**src/rtl/ttt_spike_queue_if.sv**
```systemverilog
// ttt_spike_queue_if
//   Bundles the spike-queue data path and host handshake signals.
//   master : event source / host side (drives in_*, out_ack, clear_overflow)
//   slave  : the queue itself (drives out_*, level, overflow, drop_count)
//   in_valid, in_id     : spike event from the neuron core
//   out_valid, out_id   : head of queue presented to the host
//   out_ack             : host ack pin, asynchronous level
//   clear_overflow      : one-cycle clear of overflow / drop_count
//   level               : occupancy 0..DEPTH
//   overflow            : sticky "an event was dropped"
//   drop_count          : saturating count of dropped events
interface ttt_spike_queue_if #(
    parameter int ID_BITS = 4,
    parameter int DEPTH   = 8
);
    localparam int LW = $clog2(DEPTH) + 1;

    logic               in_valid;
    logic [ID_BITS-1:0] in_id;
    logic               out_valid;
    logic [ID_BITS-1:0] out_id;
    logic               out_ack;
    logic               clear_overflow;
    logic [LW-1:0]      level;
    logic               overflow;
    logic [7:0]         drop_count;

    modport master (
        output in_valid, in_id, out_ack, clear_overflow,
        input  out_valid, out_id, level, overflow, drop_count
    );

    modport slave (
        input  in_valid, in_id, out_ack, clear_overflow,
        output out_valid, out_id, level, overflow, drop_count
    );
endinterface

```
**src/rtl/ttt_spike_queue.sv**
```systemverilog
// ttt_spike_queue
//   Circular event queue between the neuron core (one spike ID per cycle at
//   most) and a slow host that pops the head via a valid/ack pin handshake.
//   Events arriving while full are dropped and counted rather than stalling
//   the core.
//   clk   : single clock, all state on rising edge
//   reset : synchronous, active-high, clears all state
//   q     : ttt_spike_queue_if.slave (event input, head output, ack, status)
module ttt_spike_queue #(
    parameter int ID_BITS = 4,
    parameter int DEPTH   = 8
) (
    input  logic              clk,
    input  logic              reset,
    ttt_spike_queue_if.slave  q
);
    localparam int AW = $clog2(DEPTH);
    localparam int LW = AW + 1;

    logic [ID_BITS-1:0] storage [DEPTH];
    logic [AW-1:0]      wr_ptr, rd_ptr;
    logic [LW-1:0]      count;
    logic               ovf;
    logic [7:0]         drops;
    // s1/s2 synchronise the ack pin; s3 remembers the previous synced value
    logic               s1, s2, s3;

    logic pop_req, empty, full, do_pop, do_push, do_drop;

    assign pop_req = s2 & ~s3;
    assign empty   = (count == '0);
    assign full    = (count == LW'(DEPTH));
    assign do_pop  = pop_req & ~empty;
    // A pop on the same edge frees the slot, so a full queue still accepts.
    assign do_push = q.in_valid & (~full | do_pop);
    assign do_drop = q.in_valid & full & ~do_pop;

    always_ff @(posedge clk) begin
        if (reset) begin
            wr_ptr <= '0;
            rd_ptr <= '0;
            count  <= '0;
            ovf    <= 1'b0;
            drops  <= 8'd0;
            // Synchroniser resets high: an ack already high at release must
            // not look like a rising edge.
            s1     <= 1'b1;
            s2     <= 1'b1;
            s3     <= 1'b1;
        end else begin
            s1 <= q.out_ack;
            s2 <= s1;
            s3 <= s2;

            if (do_push) wr_ptr <= wr_ptr + 1'b1;
            if (do_pop)  rd_ptr <= rd_ptr + 1'b1;

            case ({do_push, do_pop})
                2'b10:   count <= count + 1'b1;
                2'b01:   count <= count - 1'b1;
                default: ;
            endcase

            // Clear first, then record a drop from the same cycle on top.
            if (q.clear_overflow) begin
                ovf   <= do_drop;
                drops <= do_drop ? 8'd1 : 8'd0;
            end else if (do_drop) begin
                ovf <= 1'b1;
                if (drops != 8'hFF) drops <= drops + 8'd1;
            end
        end
    end

    // Storage has no reset; contents are only meaningful below count.
    always_ff @(posedge clk) begin
        if (!reset && do_push) storage[wr_ptr] <= q.in_id;
    end

    assign q.out_valid  = ~empty;
    assign q.out_id     = empty ? '0 : storage[rd_ptr];
    assign q.level      = count;
    assign q.overflow   = ovf;
    assign q.drop_count = drops;
endmodule
```
**src/flat_wrapper.sv**
```systemverilog
// flat-port wrapper written by rule: the top's interface ports become plain ports
module ttt_spike_queue_flat 
#(
    parameter int ID_BITS = 4,
    parameter int DEPTH   = 8
)
  (clk, reset, q_in_valid, q_in_id, q_out_ack, q_clear_overflow, q_out_valid, q_out_id, q_level, q_overflow, q_drop_count);
  ttt_spike_queue_if #(.ID_BITS(ID_BITS), .DEPTH(DEPTH)) q_i ();
  input  logic clk;
  input  logic reset;
  input wire logic [$bits(q_i.in_valid)-1:0] q_in_valid;
  input wire logic [$bits(q_i.in_id)-1:0] q_in_id;
  input wire logic [$bits(q_i.out_ack)-1:0] q_out_ack;
  input wire logic [$bits(q_i.clear_overflow)-1:0] q_clear_overflow;
  output wire logic [$bits(q_i.out_valid)-1:0] q_out_valid;
  output wire logic [$bits(q_i.out_id)-1:0] q_out_id;
  output wire logic [$bits(q_i.level)-1:0] q_level;
  output wire logic [$bits(q_i.overflow)-1:0] q_overflow;
  output wire logic [$bits(q_i.drop_count)-1:0] q_drop_count;
  assign q_i.in_valid = q_in_valid;
  assign q_i.in_id = q_in_id;
  assign q_i.out_ack = q_out_ack;
  assign q_i.clear_overflow = q_clear_overflow;
  assign q_out_valid = q_i.out_valid;
  assign q_out_id = q_i.out_id;
  assign q_level = q_i.level;
  assign q_overflow = q_i.overflow;
  assign q_drop_count = q_i.drop_count;
  ttt_spike_queue #(.ID_BITS(ID_BITS), .DEPTH(DEPTH)) u_core (.clk(clk), .reset(reset), .q(q_i));
endmodule
```
**config.mk**
```make
export PLATFORM = asap7
export DESIGN_NAME = ttt_spike_queue_flat
export DESIGN_NICKNAME = d
export VERILOG_FILES = /design/src/rtl/ttt_spike_queue_if.sv /design/src/rtl/ttt_spike_queue.sv /design/src/flat_wrapper.sv
export SDC_FILE = /design/constraint.sdc
export NUM_CORES = 1
export LEC_CHECK = 0
export ABC_AREA = 1
export ABC_CLOCK_PERIOD_IN_PS = 360
export BUFFER_PORTS_ARGS = -buffer_cell BUFx2_ASAP7_75t_R
export CELL_PAD_IN_SITES_DETAIL_PLACEMENT = 1
export CELL_PAD_IN_SITES_GLOBAL_PLACEMENT = 2
export CORE_MARGIN = 1
export CORE_UTILIZATION = 40
export CORNER = TC
export CTS_BUF_LIST = BUFx16f_ASAP7_75t_R
export DETAILED_ROUTE_END_ITERATION = 7
export PLACE_DENSITY_LB_ADDON = 0.12
export SKIP_LAST_GASP = 1
export SLEW_MARGIN = 20
export SYNTH_ARGS = -nofsm -noshare
export SYNTH_HDL_FRONTEND = slang
export SYNTH_SLANG_ARGS = --single-unit
```
**constraint.sdc**
```tcl
# times in ps, capacitances in fF
create_clock -name clk -period 360 [get_ports clk]
set_input_delay 72 -clock clk [delete_from_list [all_inputs] [get_ports clk]]
set_output_delay 72 -clock clk [all_outputs]
set_load 1 [all_outputs]
```
Yosys cells after proc, flatten, opt, wreduce, memory -nomap -nowiden. Memories as Yosys holds them, arrays and structs flattened. A register that Yosys moved wholly into a read port is not among the register bits. Index checks and enable logic that the tools add are counted. W data, S select, Z words.

Register bits after elaboration: 22. Bits in writable memories: 32. Output and inout bits: 18. Word-level logic and storage cells: 47. Memories kept: 1.

Add/sub/neg operators: 5. Equal/unequal tests: 4. Mux-type cells: 12. Bitwise operators: 10. Reductions and logical operators: 7.

Memory list: u_core.storage (words 8, bits a word 4, read ports 1, clocked after Yosys merged registers in 1, wr ports 1, RTL line ttt_spike_queue.sv:20) `logic [ID_BITS-1:0] storage [DEPTH];`.

Operators by type and width (count): $mux W8 (3); $add A8 B1 Y8 const B (1); $ne A8 B8 Y1 const B (1); $pmux W4 S2 (1); $add A3 B1 Y3 const B (2); $mux W3 (2); $reduce_bool A2 Y1 (3); $and A1 B1 Y1 (5); $mux W1 (5); $add A4 B1 Y4 const B (1); $eq A4 B4 Y1 const B (1); $logic_not A4 Y1 (1); $mux W4 (1); $not A1 Y1 (4); $sub A4 B1 Y4 const B (1); $eq A2 B1 Y1 const B (1); $eq A2 B2 Y1 const B (1); $reduce_and A2 Y1 (1); $logic_and A1 B1 Y1 (1); $logic_not A1 Y1 (1); $or A1 B1 Y1 (1).

Logic depth before layout (Yosys ltp). Gate-level depths: netlist (run 1).

Depth in word-level cells: 8. Gate-level depth with buffers: 10. Gate-level depth less buffers: 10.

Worst setup path before layout (run 1). No wires, ideal clock.

Kind: register to register. Start point: register u_core.count[1] (netlist: u_core.q.level[1]). End point: register u_core.count[2] (netlist: u_core.q.level[2]). Data arrival time: 295.3 ps. Data required time: 339.5 ps. Slack: 44.2 ps. Stages on the path, launching flop included: 10. Path buffers: 0. Period minus slack after synthesis: 315.8 ps. Cell sequence: DFFHQNx1 NAND2x1 OAI21x1 NOR2x1 FAx1 INVx1 NOR3x1 AOI21x1 AND2x2 NOR2x1.

Word-level cells in the longest chain between the ends: 7.

Ends and longest elaborated chain: start, declared (RTL line ttt_spike_queue.sv:22) `logic [LW-1:0] count;`; start signal, assigned (RTL line ttt_spike_queue.sv:59) `2'b10: count <= count + 1'b1;`; start signal, assigned (RTL line ttt_spike_queue.sv:60) `2'b01: count <= count - 1'b1;`; $logic_not A4 Y1 (RTL line ttt_spike_queue.sv:31) `assign empty = (count == '0);`; $not A1 Y1 (RTL line ttt_spike_queue.sv:33) `assign do_pop = pop_req & ~empty;`; $and A1 B1 Y1 (RTL line ttt_spike_queue.sv:33); $or A1 B1 Y1 (RTL line ttt_spike_queue.sv:35) `assign do_push = q.in_valid & (~full | do_pop);`; $and A1 B1 Y1 (RTL line ttt_spike_queue.sv:35); $eq A2 B1 Y1 / $eq A2 B2 Y1 (equally long branches) (RTL line ttt_spike_queue.sv:58) `case ({do_push, do_pop})`; $pmux W4 S2 / $reduce_bool A2 Y1 (equally long branches).

Several ways; a longest one is shown, not always the timed one. A chain may end at the register's enable or synchronous reset.

==> results of run 1 <==
stage by stage:
| step | instance area (um2) | setup WS (ps) | hold slack [ps] | total power, mW | util [%] |
|---|---|---|---|---|---|
| after detailed placement | 47.0 | 51.9 | 46.5 | 0.343 | 44.0 |
| after floorplan | 44.1 | 44.2 | 45.7 | 0.330 | - |
| after global routing | 50.3 | 4.17 | 48.1 | 0.618 | 47.1 |
| final | 50.3 | 18.0 | 46.4 | 0.601 | 47.1 |
| after CTS | 50.3 | 12.3 | 46.5 | 0.605 | 47.1 |
| after global placement | 47.0 | 56.1 | 45.9 | 0.341 | 44.0 |
placed cells by master, fill, tap and decap left out, drive strengths merged:
cell	Yosys	layout
AO32	1	1
AOI21	13	13
INV	27	34
AND3	12	12
DFFHQN	57	57
NOR3	6	6
BUF	20	41
OA21	3	3
NAND3	19	19
NOR2	29	29
OAI21	29	29
AND2	9	9
AO21	57	57
OR3	5	5
OR2	1	1
FA	1	1
OR4	1	1
NAND2	48	48
cells by family after synthesis:
group	Yosys count	synth area share, %
simple gates	130	31.6
buf+inv	47	6.78
fa+ha+maj	1	0.463
compound gates	103	23.4
flops	57	37.7
cell type report:
| class | instances | area, um2 |
|---|---|---|
| clock buffers | 9 | 2.89 |
| clock inverters | 7 | 0.379 |
| fillers | 710 | 56.6 |
| inverters | 27 | 1.22 |
| multi-input cells | 234 | 24.5 |
| flip-flops and latches | 57 | 16.6 |
| well taps | 76 | 2.22 |
| repair buffers | 32 | 2.54 |
flip-flops by register name, indices dropped and copies added, names as in the netlist, named ones only:
name,flops
u_core.s2,1
u_core.q.overflow,1
u_core.s3,1
u_core.rd_ptr,3
u_core.s1,1
u_core.q.drop_count,8
u_core.wr_ptr,3
u_core.storage,32
u_core.q.level,4
worst max-delay path by stage:
stage | slack (ps) | cells after the start | from | end
floorplan | 44 | 9 | u_core.q.level[1] | u_core.q.level[2]
global placement | 56 | 6 | u_core.q.level[0] | u_core.storage[3][2]
detailed placement | 52 | 6 | u_core.q.level[0] | u_core.storage[3][2]
CTS | 12 | 7 | flip-flop | q_out_id[1]
global route | 4 | 7 | flip-flop | q_out_id[1]
finish | 18 | 7 | flip-flop | q_out_id[1]
per-layer routing:
| metal | vias to the layer above | part of all wire, % | GRT usage, % |
|---|---|---|---|
| M3 | 73 | 49 | 13.6 |
| M6 | 0 | 0 | 0 |
| M5 | 0 | 3.1 | 3.03 |
| M1 | 1161 | - | - |
| M2 | 1463 | 43 | 14.3 |
| M7 | - | 0 | 0 |
| M4 | 23 | 4.8 | 2.07 |
critical path, cell delays in order (launching register included):
cell and delay [ps]:
DFFHQNx1 52, INVx1 46, AO21x1 38, AO21x1 24, NAND2x1 14, OAI21x1 13, NOR2x1 12, BUFx2 20
power groups by stage:
stage | Combinational [mW] | Clock (mW) | Sequential, mW
final | 0.0860 | 0.264 | 0.251
after global routing | 0.0918 | 0.273 | 0.254
after CTS | 0.0873 | 0.266 | 0.252
after detailed placement | 0.0871 | 0 | 0.256
after global placement | 0.0857 | 0 | 0.255
after floorplan | 0.0789 | 0 | 0.251
==> impl_metrics.ini, run 1 <==
[logic_synthesis]
synth_ff_type = DFFHQNx1
syn_avg_cell_area_um2 = 0.130
synthTopCellsByCount = AO21x1, DFFHQNx1, NAND2x1, OAI21x1
synth_area_leaders = DFFHQNx1, AO21x1, NAND2x1
yosys.cell_types.count = 26
synth-seq-area-share_pct = 37.7
synth_top_area_share_pct = 37.7
yosysTopAreaCell = DFFHQNx1
async_flop_share_pct = 0
synthCells = 338
synth_warnings = 1
syn-num-nets = 348
syn-cell-area_um2 = 44.1
ys_ff_latch = 57

[outcome]
status = finished, final reports clean

[detailed_routing]
dr.pass1.iters = 2
wl_um = 775
drtIter0Drc = 37
postRouteAntennaNets = 0
m2_length_um = 333
dr_wl_m4_um = 37
vias_per_cell = 6.15
wl_m3_um = 380
wl_per_cell_um = 1.75
vias = 2720
post-route-drc-count = 0

[setup_path]
worstRegToRegCells = 6
r2r_slack_ps = 55
r2r_end = u_core.storage[3][2]
arrival_ps = 270
reg2reg_from = u_core.q.level[0]
cp-start-kind = flip-flop
worstPathRequired_ps = 288
critical_path_class = flip-flop to primary output
crit_path_end_kind = primary output
worstPathMaxFanout = 16

[min_path]
min-delay-start = u_core.s1
hold_path_end = u_core.s2
min_path_cells = 1
hold_class = flip-flop to flip-flop

[cts]
cts_max_path_buffers = 2
cts_buffers = 9
cts_max_level = 3
post-cts-setup-buffers = 0
clk_latency_ps = 46
root_buffer = BUFx16f
clk_pin_slew_ps = 9
cts_sinks = 57
cts_tree = built
cts_resized = 0
hold_buffers = 0

[sta]
tightest_slew_ps = 113
setup_viol = 0
relSlewSlack_pct = 64.8
fmax_mhz = 2920
rsz0062_at_grt = false
setup-tns-final_ps = 0
slew_viol_final = 0
min_period_over_period_pct = 95.0
skew_ps = 3.09
hold_violations = 0
period_needed_ps = 342

[die]
rows = 38
start_util_pct = 41.2
die_h_um = 12.5
design.die.area_um2 = 156
fp.dieW_um = 12.5
num_io_pins = 27
coreArea_um2 = 107

[layout]
syn_to_final_growth_pct = 14.2
drive_gt1_share_pct = 18.3
finalNonFillerCells = 442
insertedDiodeCount = 0
layout.nets = 371

[power_and_ir_drop]
p_int_uw = 448
pwr-share-clk_pct = 43.9
p_comb_share_pct = 14.3
p_seq_share_pct = 41.8
max-vdd-ir-drop_mv = 4.45
power.density_nw_per_um2 = 11900
swShare_pct = 25.5
p_sw_uw = 153
p_leak_nw = 43.3

[grt]
grt_pass1_wl_um = 1300
grt_max_degree = 17
grt_pass1_vias = 2803
grt_overflow = 0
gr-usage-all-layers_pct = 6.76

[run]
maxCapViolations = 0

[place]
io_buffers = 26
gpl.final_weighted_congestion = 0.522
dp.cells = 426
hpwlAfterDp_um = 584
Power figures use the tool's default switching activity.
==> run 2, diff against run 1 <==
ABC_CLOCK_PERIOD_IN_PS = 290   (was 360)
CORE_UTILIZATION = 36   (was 40)
SKIP_LAST_GASP = unset   (was 1)
SLEW_MARGIN = 25   (was 20)
clock period = 290 ps   (was 360 ps; I/O delays follow)
==> impl_metrics.ini, run 2 (synthesis results as in run 1) <==
[setup_path]
worstPathRequired_ps = 232
arrival_ps = 246
crit_path_frequent_cell = AO21x1
crit_slowest_cell = DFFHQNx1
cpPeakStageDelay_ps = 55
crit_path_end_kind = primary output
worstPathMaxFanout = 14
path_cells = INVx1 -> BUFx6f -> AO21x1 -> AO21x1 -> NAND2x1 -> OAI21x1 -> NOR2x1 -> BUFx3
cp-start-kind = flip-flop
critical_path_class = flip-flop to primary output

[die]
start_util_pct = 37.0
num_io_pins = 27
rows = 40
design.die.area_um2 = 171
die_h_um = 13.1
coreArea_um2 = 119
fp.dieW_um = 13.1

[detailed_routing]
vias_per_cell = 6.09
dr.pass1.iters = 3
drtIter0Drc = 59
wl_um = 806
postRouteAntennaNets = 0
post-route-drc-count = 0
vias = 2771
wl_per_cell_um = 1.77

[cts]
cts_max_level = 3
cts_max_path_buffers = 2
cts_tree = built
cts_sinks = 57
cts_buffers = 9
clk_pin_slew_ps = 10
root_buffer = BUFx16f
hold_buffers = 0
clk_latency_ps = 47

[sta]
fmax_mhz = 3280
slew_viol_final = 0
skew_ps = 3.69
hold_violations = 0
setup_viol = 4
rsz0062_at_grt = true
period_needed_ps = 304
tightest_slew_ps = 107
relSlewSlack_pct = 66.4
min_period_over_period_pct = 105
worst_slack_ps = -14.5

[layout]
final_area_um2 = 51.5
largest_register_ffs = 32
insertedDiodeCount = 0
layout_common_cells = AO21x1, DFFHQNx1, NAND2x1
regMostFlops = u_core.storage
drive_gt1_share_pct = 21.1
layout.nets = 380
num-fill-cells = 750
finalNonFillerCells = 455
syn_to_final_growth_pct = 16.8

[place]
hpwlAfterDp_um = 605
dp.cells = 436
dpl_cell_area_um2 = 47.8
gpl.final_weighted_congestion = 0.507
io_buffers = 26

[grt]
grt_pass1_vias = 2857
grt_pass1_wl_um = 1370
grt_overflow = 0
gr-usage-all-layers_pct = 6.44
grt_max_degree = 17

[power_and_ir_drop]
max-vdd-ir-drop_mv = 9.34
p_leak_nw = 45.3
power.density_nw_per_um2 = 14600

[min_path]
hold_class = input port to flip-flop

[outcome]
status = finished with violations
violations = setup timing

[run]
maxCapViolations = 0
[run 2: repair_timing]
action	4_1_cts	5_1_grt
setup endpoints to repair	5	4
setup buffers	3	0
pin swaps	0	0
gates resized for setup	6	1
[run 2: worst paths after layout]
check,from,to,slack [ps],depth (start not counted)
min reg2reg,u_core.s1,u_core.s2,46,1
max reg2reg,u_core.q.level[0],u_core.q.level[2],19,9
min,q_out_ack,u_core.s1,35,2
max,flip-flop,q_out_id[3],-14,8
[run 2: per-layer routing]
layer  share of wire, %  vias up  routed length (um)  track usage (%)
M1                    -     1179                   -                -
M2                   43     1524                 350             13.9
M3                   49       48                 395             12.8
M4                  5.2       20                  42             3.12
M5                  2.1        0                  17             1.72
M6                    0        0                   0                0
M7                    0        -                   0                0
[run 2: report_power, final]
group          total [mW]  internal (mW)  switching, mW
Sequential          0.310          0.288         0.0220
Combinational       0.112         0.0544         0.0577
Clock               0.327          0.217          0.110
Total               0.750          0.560          0.190
[run 2: layout make-up]
| type | count | area (um2) | area share (%) |
|---|---|---|---|
| inverters | 27 | 1.24 | 2.41 |
| clock buffers | 9 | 2.89 | 5.61 |
| repair buffers | 41 | 3.47 | 6.74 |
| well taps | 80 | 2.33 | 4.53 |
| multi-input cells | 234 | 24.5 | 47.7 |
| flip-flops and latches | 57 | 16.6 | 32.3 |
| clock inverters | 7 | 0.379 | 0.737 |
[run 2: worst max-delay path: cells and delay by family, from the launching register on]
family	cells	cell delay, ps
DFF	1	55
AOI/OAI and AO/OA	3	60
and+or+nand+nor	2	26
buffers and inverters	3	56
[run 2: per-stage QoR]
step / total power [mW] / setup WS (ps) / TNS [ps] / util [%] / hold slack (ps)
global route: 0.774 / -29.0 / -104 / 43.2 / 33.0
detailed placement: 0.427 / 13.5 / 0 / 40.2 / 46.5
global placement: 0.426 / 10.7 / 0 / 40.2 / 46.1
finish: 0.750 / -14.5 / -52.7 / 43.2 / 35.2
floorplan: 0.409 / -15.8 / -15.8 / - / 45.7
CTS: 0.757 / -19.3 / -65.7 / 43.2 / 33.0
==> run 3, diff against run 2 <==
PLACE_DENSITY = 0.85   (was unset)
PLACE_DENSITY_LB_ADDON = unset   (was 0.12)
==> impl_metrics.ini, run 3 (synthesis results as in run 1) <==
[cts]
cts_tree = built
clk_latency_ps = 46
cts_max_level = 3
root_buffer = BUFx16f
cts_sinks = 57
clk_pin_slew_ps = 10
cts_max_path_buffers = 2
cts_buffers = 9
hold_buffers = 0

[sta]
hold_violations = 0
tightest_slew_ps = 110
slew_viol_final = 0
min_period_over_period_pct = 104
setup_viol = 4
worst_slack_ps = -11.7
relSlewSlack_pct = 65.7
rsz0062_at_grt = true
skew_ps = 3.56
period_needed_ps = 302
setup-tns-final_ps = -41.9
fmax_mhz = 3310

[layout]
layout_common_cells = AO21x1, DFFHQNx1, NAND2x1
regMostFlops = u_core.storage
final_area_um2 = 51.6
drive_gt1_share_pct = 21.7
syn_to_final_growth_pct = 17.2
finalNonFillerCells = 453
layout.nets = 378
final_common_cell = AO21x1
insertedDiodeCount = 0
final_util_pct = 43.4
num-fill-cells = 761
largest_register_ffs = 32

[grt]
grt_max_degree = 17
gr-usage-all-layers_pct = 6.19
grt_pass1_wl_um = 1340
grt_overflow = 0
grt_pass1_vias = 2847

[min_path]
min-delay-start = q_out_ack
hold_class = input port to flip-flop
min_path_cells = 2
hold_path_end = u_core.s1

[setup_path]
arrival_ps = 244
crit_slowest_cell = DFFHQNx1
worstPathRequired_ps = 232
critical_path_class = flip-flop to primary output
worstPathMaxFanout = 8
path_cells = INVx2 -> BUFx6f -> AO21x1 -> AO21x1 -> NAND2x1 -> OAI21x1 -> NOR2x1 -> BUFx3
crit_path_end_kind = primary output
r2r_slack_ps = 19
worst-path-buf-inv = 3
crit_family = flip-flops
reg2reg_from = u_core.q.level[3]
worstRegToRegCells = 8
crit_path_frequent_cell = AO21x1
cp-start-kind = flip-flop
cpPeakStageDelay_ps = 59
r2r_end = u_core.storage[2][1]

[detailed_routing]
postRouteAntennaNets = 0
dr.pass1.iters = 3
dr_wl_m4_um = 37
vias_per_cell = 6.17
drtIter0Drc = 56
wl_m3_um = 402
m2_length_um = 332
wl_um = 791
wl_per_cell_um = 1.75
vias = 2794
post-route-drc-count = 0

[die]
rows = 40
design.die.area_um2 = 171
start_util_pct = 37.0
fp.dieW_um = 13.1
coreArea_um2 = 119
num_io_pins = 27
die_h_um = 13.1

[power_and_ir_drop]
p_leak_nw = 45.7
max-vdd-ir-drop_mv = 5.46
finalPower_uw = 779
power.density_nw_per_um2 = 15100

[place]
hpwlAfterDp_um = 607
gpl.final_weighted_congestion = 0.526
dp.cells = 435
io_buffers = 26
dpl_cell_area_um2 = 47.7

[run]
maxCapViolations = 0

[outcome]
status = finished with violations
violations = setup timing
==> run 3: power by group <==
group / switching (mW) / internal [mW]
Clock: 0.115 / 0.241
Combinational: 0.0577 / 0.0540
Sequential: 0.0236 / 0.288
Total: 0.196 / 0.583
==> run 3: worst max-delay path by stage <==
stage	cells after the start	slack [ps]	end	start
2_1_floorplan	9	-16	u_core.q.level[2]	u_core.q.level[1]
3_3_place_gp	9	14	u_core.q.level[2]	u_core.q.level[2]
3_5_place_dp	9	9	u_core.q.level[2]	u_core.q.level[2]
4_1_cts	8	-15	q_out_id[3]	flip-flop
5_1_grt	8	-25	q_out_id[1]	flip-flop
6_report	8	-12	q_out_id[3]	flip-flop
==> run 3: layer usage <==
| metal | track usage [%] | share of wire (%) | up-vias |
|---|---|---|---|
| M7 | 0 | 0 | - |
| M6 | 0 | 0 | 0 |
| M5 | 2.11 | 2.4 | 0 |
| M4 | 2.17 | 4.7 | 19 |
| M3 | 12.6 | 51 | 50 |
| M2 | 13.2 | 42 | 1550 |
| M1 | - | - | 1175 |
==> run 3: stage by stage <==
stage,hold slack [ps],worst slack [ps]
3_5_place_dp,46.9,8.94
2_1_floorplan,45.7,-15.8
4_1_cts,32.9,-15.4
3_3_place_gp,46.1,14.0
5_1_grt,33.5,-24.6
6_report,35.4,-11.7
==> run 3: area by class of cell <==
| cell class | instances | area (um2) | area share, % |
|---|---|---|---|
| inverters | 27 | 1.25 | 2.43 |
| well taps | 80 | 2.33 | 4.52 |
| flip-flops and latches | 57 | 16.6 | 32.2 |
| repair buffers | 39 | 3.31 | 6.41 |
| multi-input cells | 234 | 24.5 | 47.5 |
| clock inverters | 6 | 0.365 | 0.706 |
| clock buffers | 10 | 3.21 | 6.21 |
==> run 3: timing repair <==
action,in CTS,in global routing
setup buffers,1,0
setup endpoints to repair,5,4
cloned,1,0
gates resized for setup,12,0
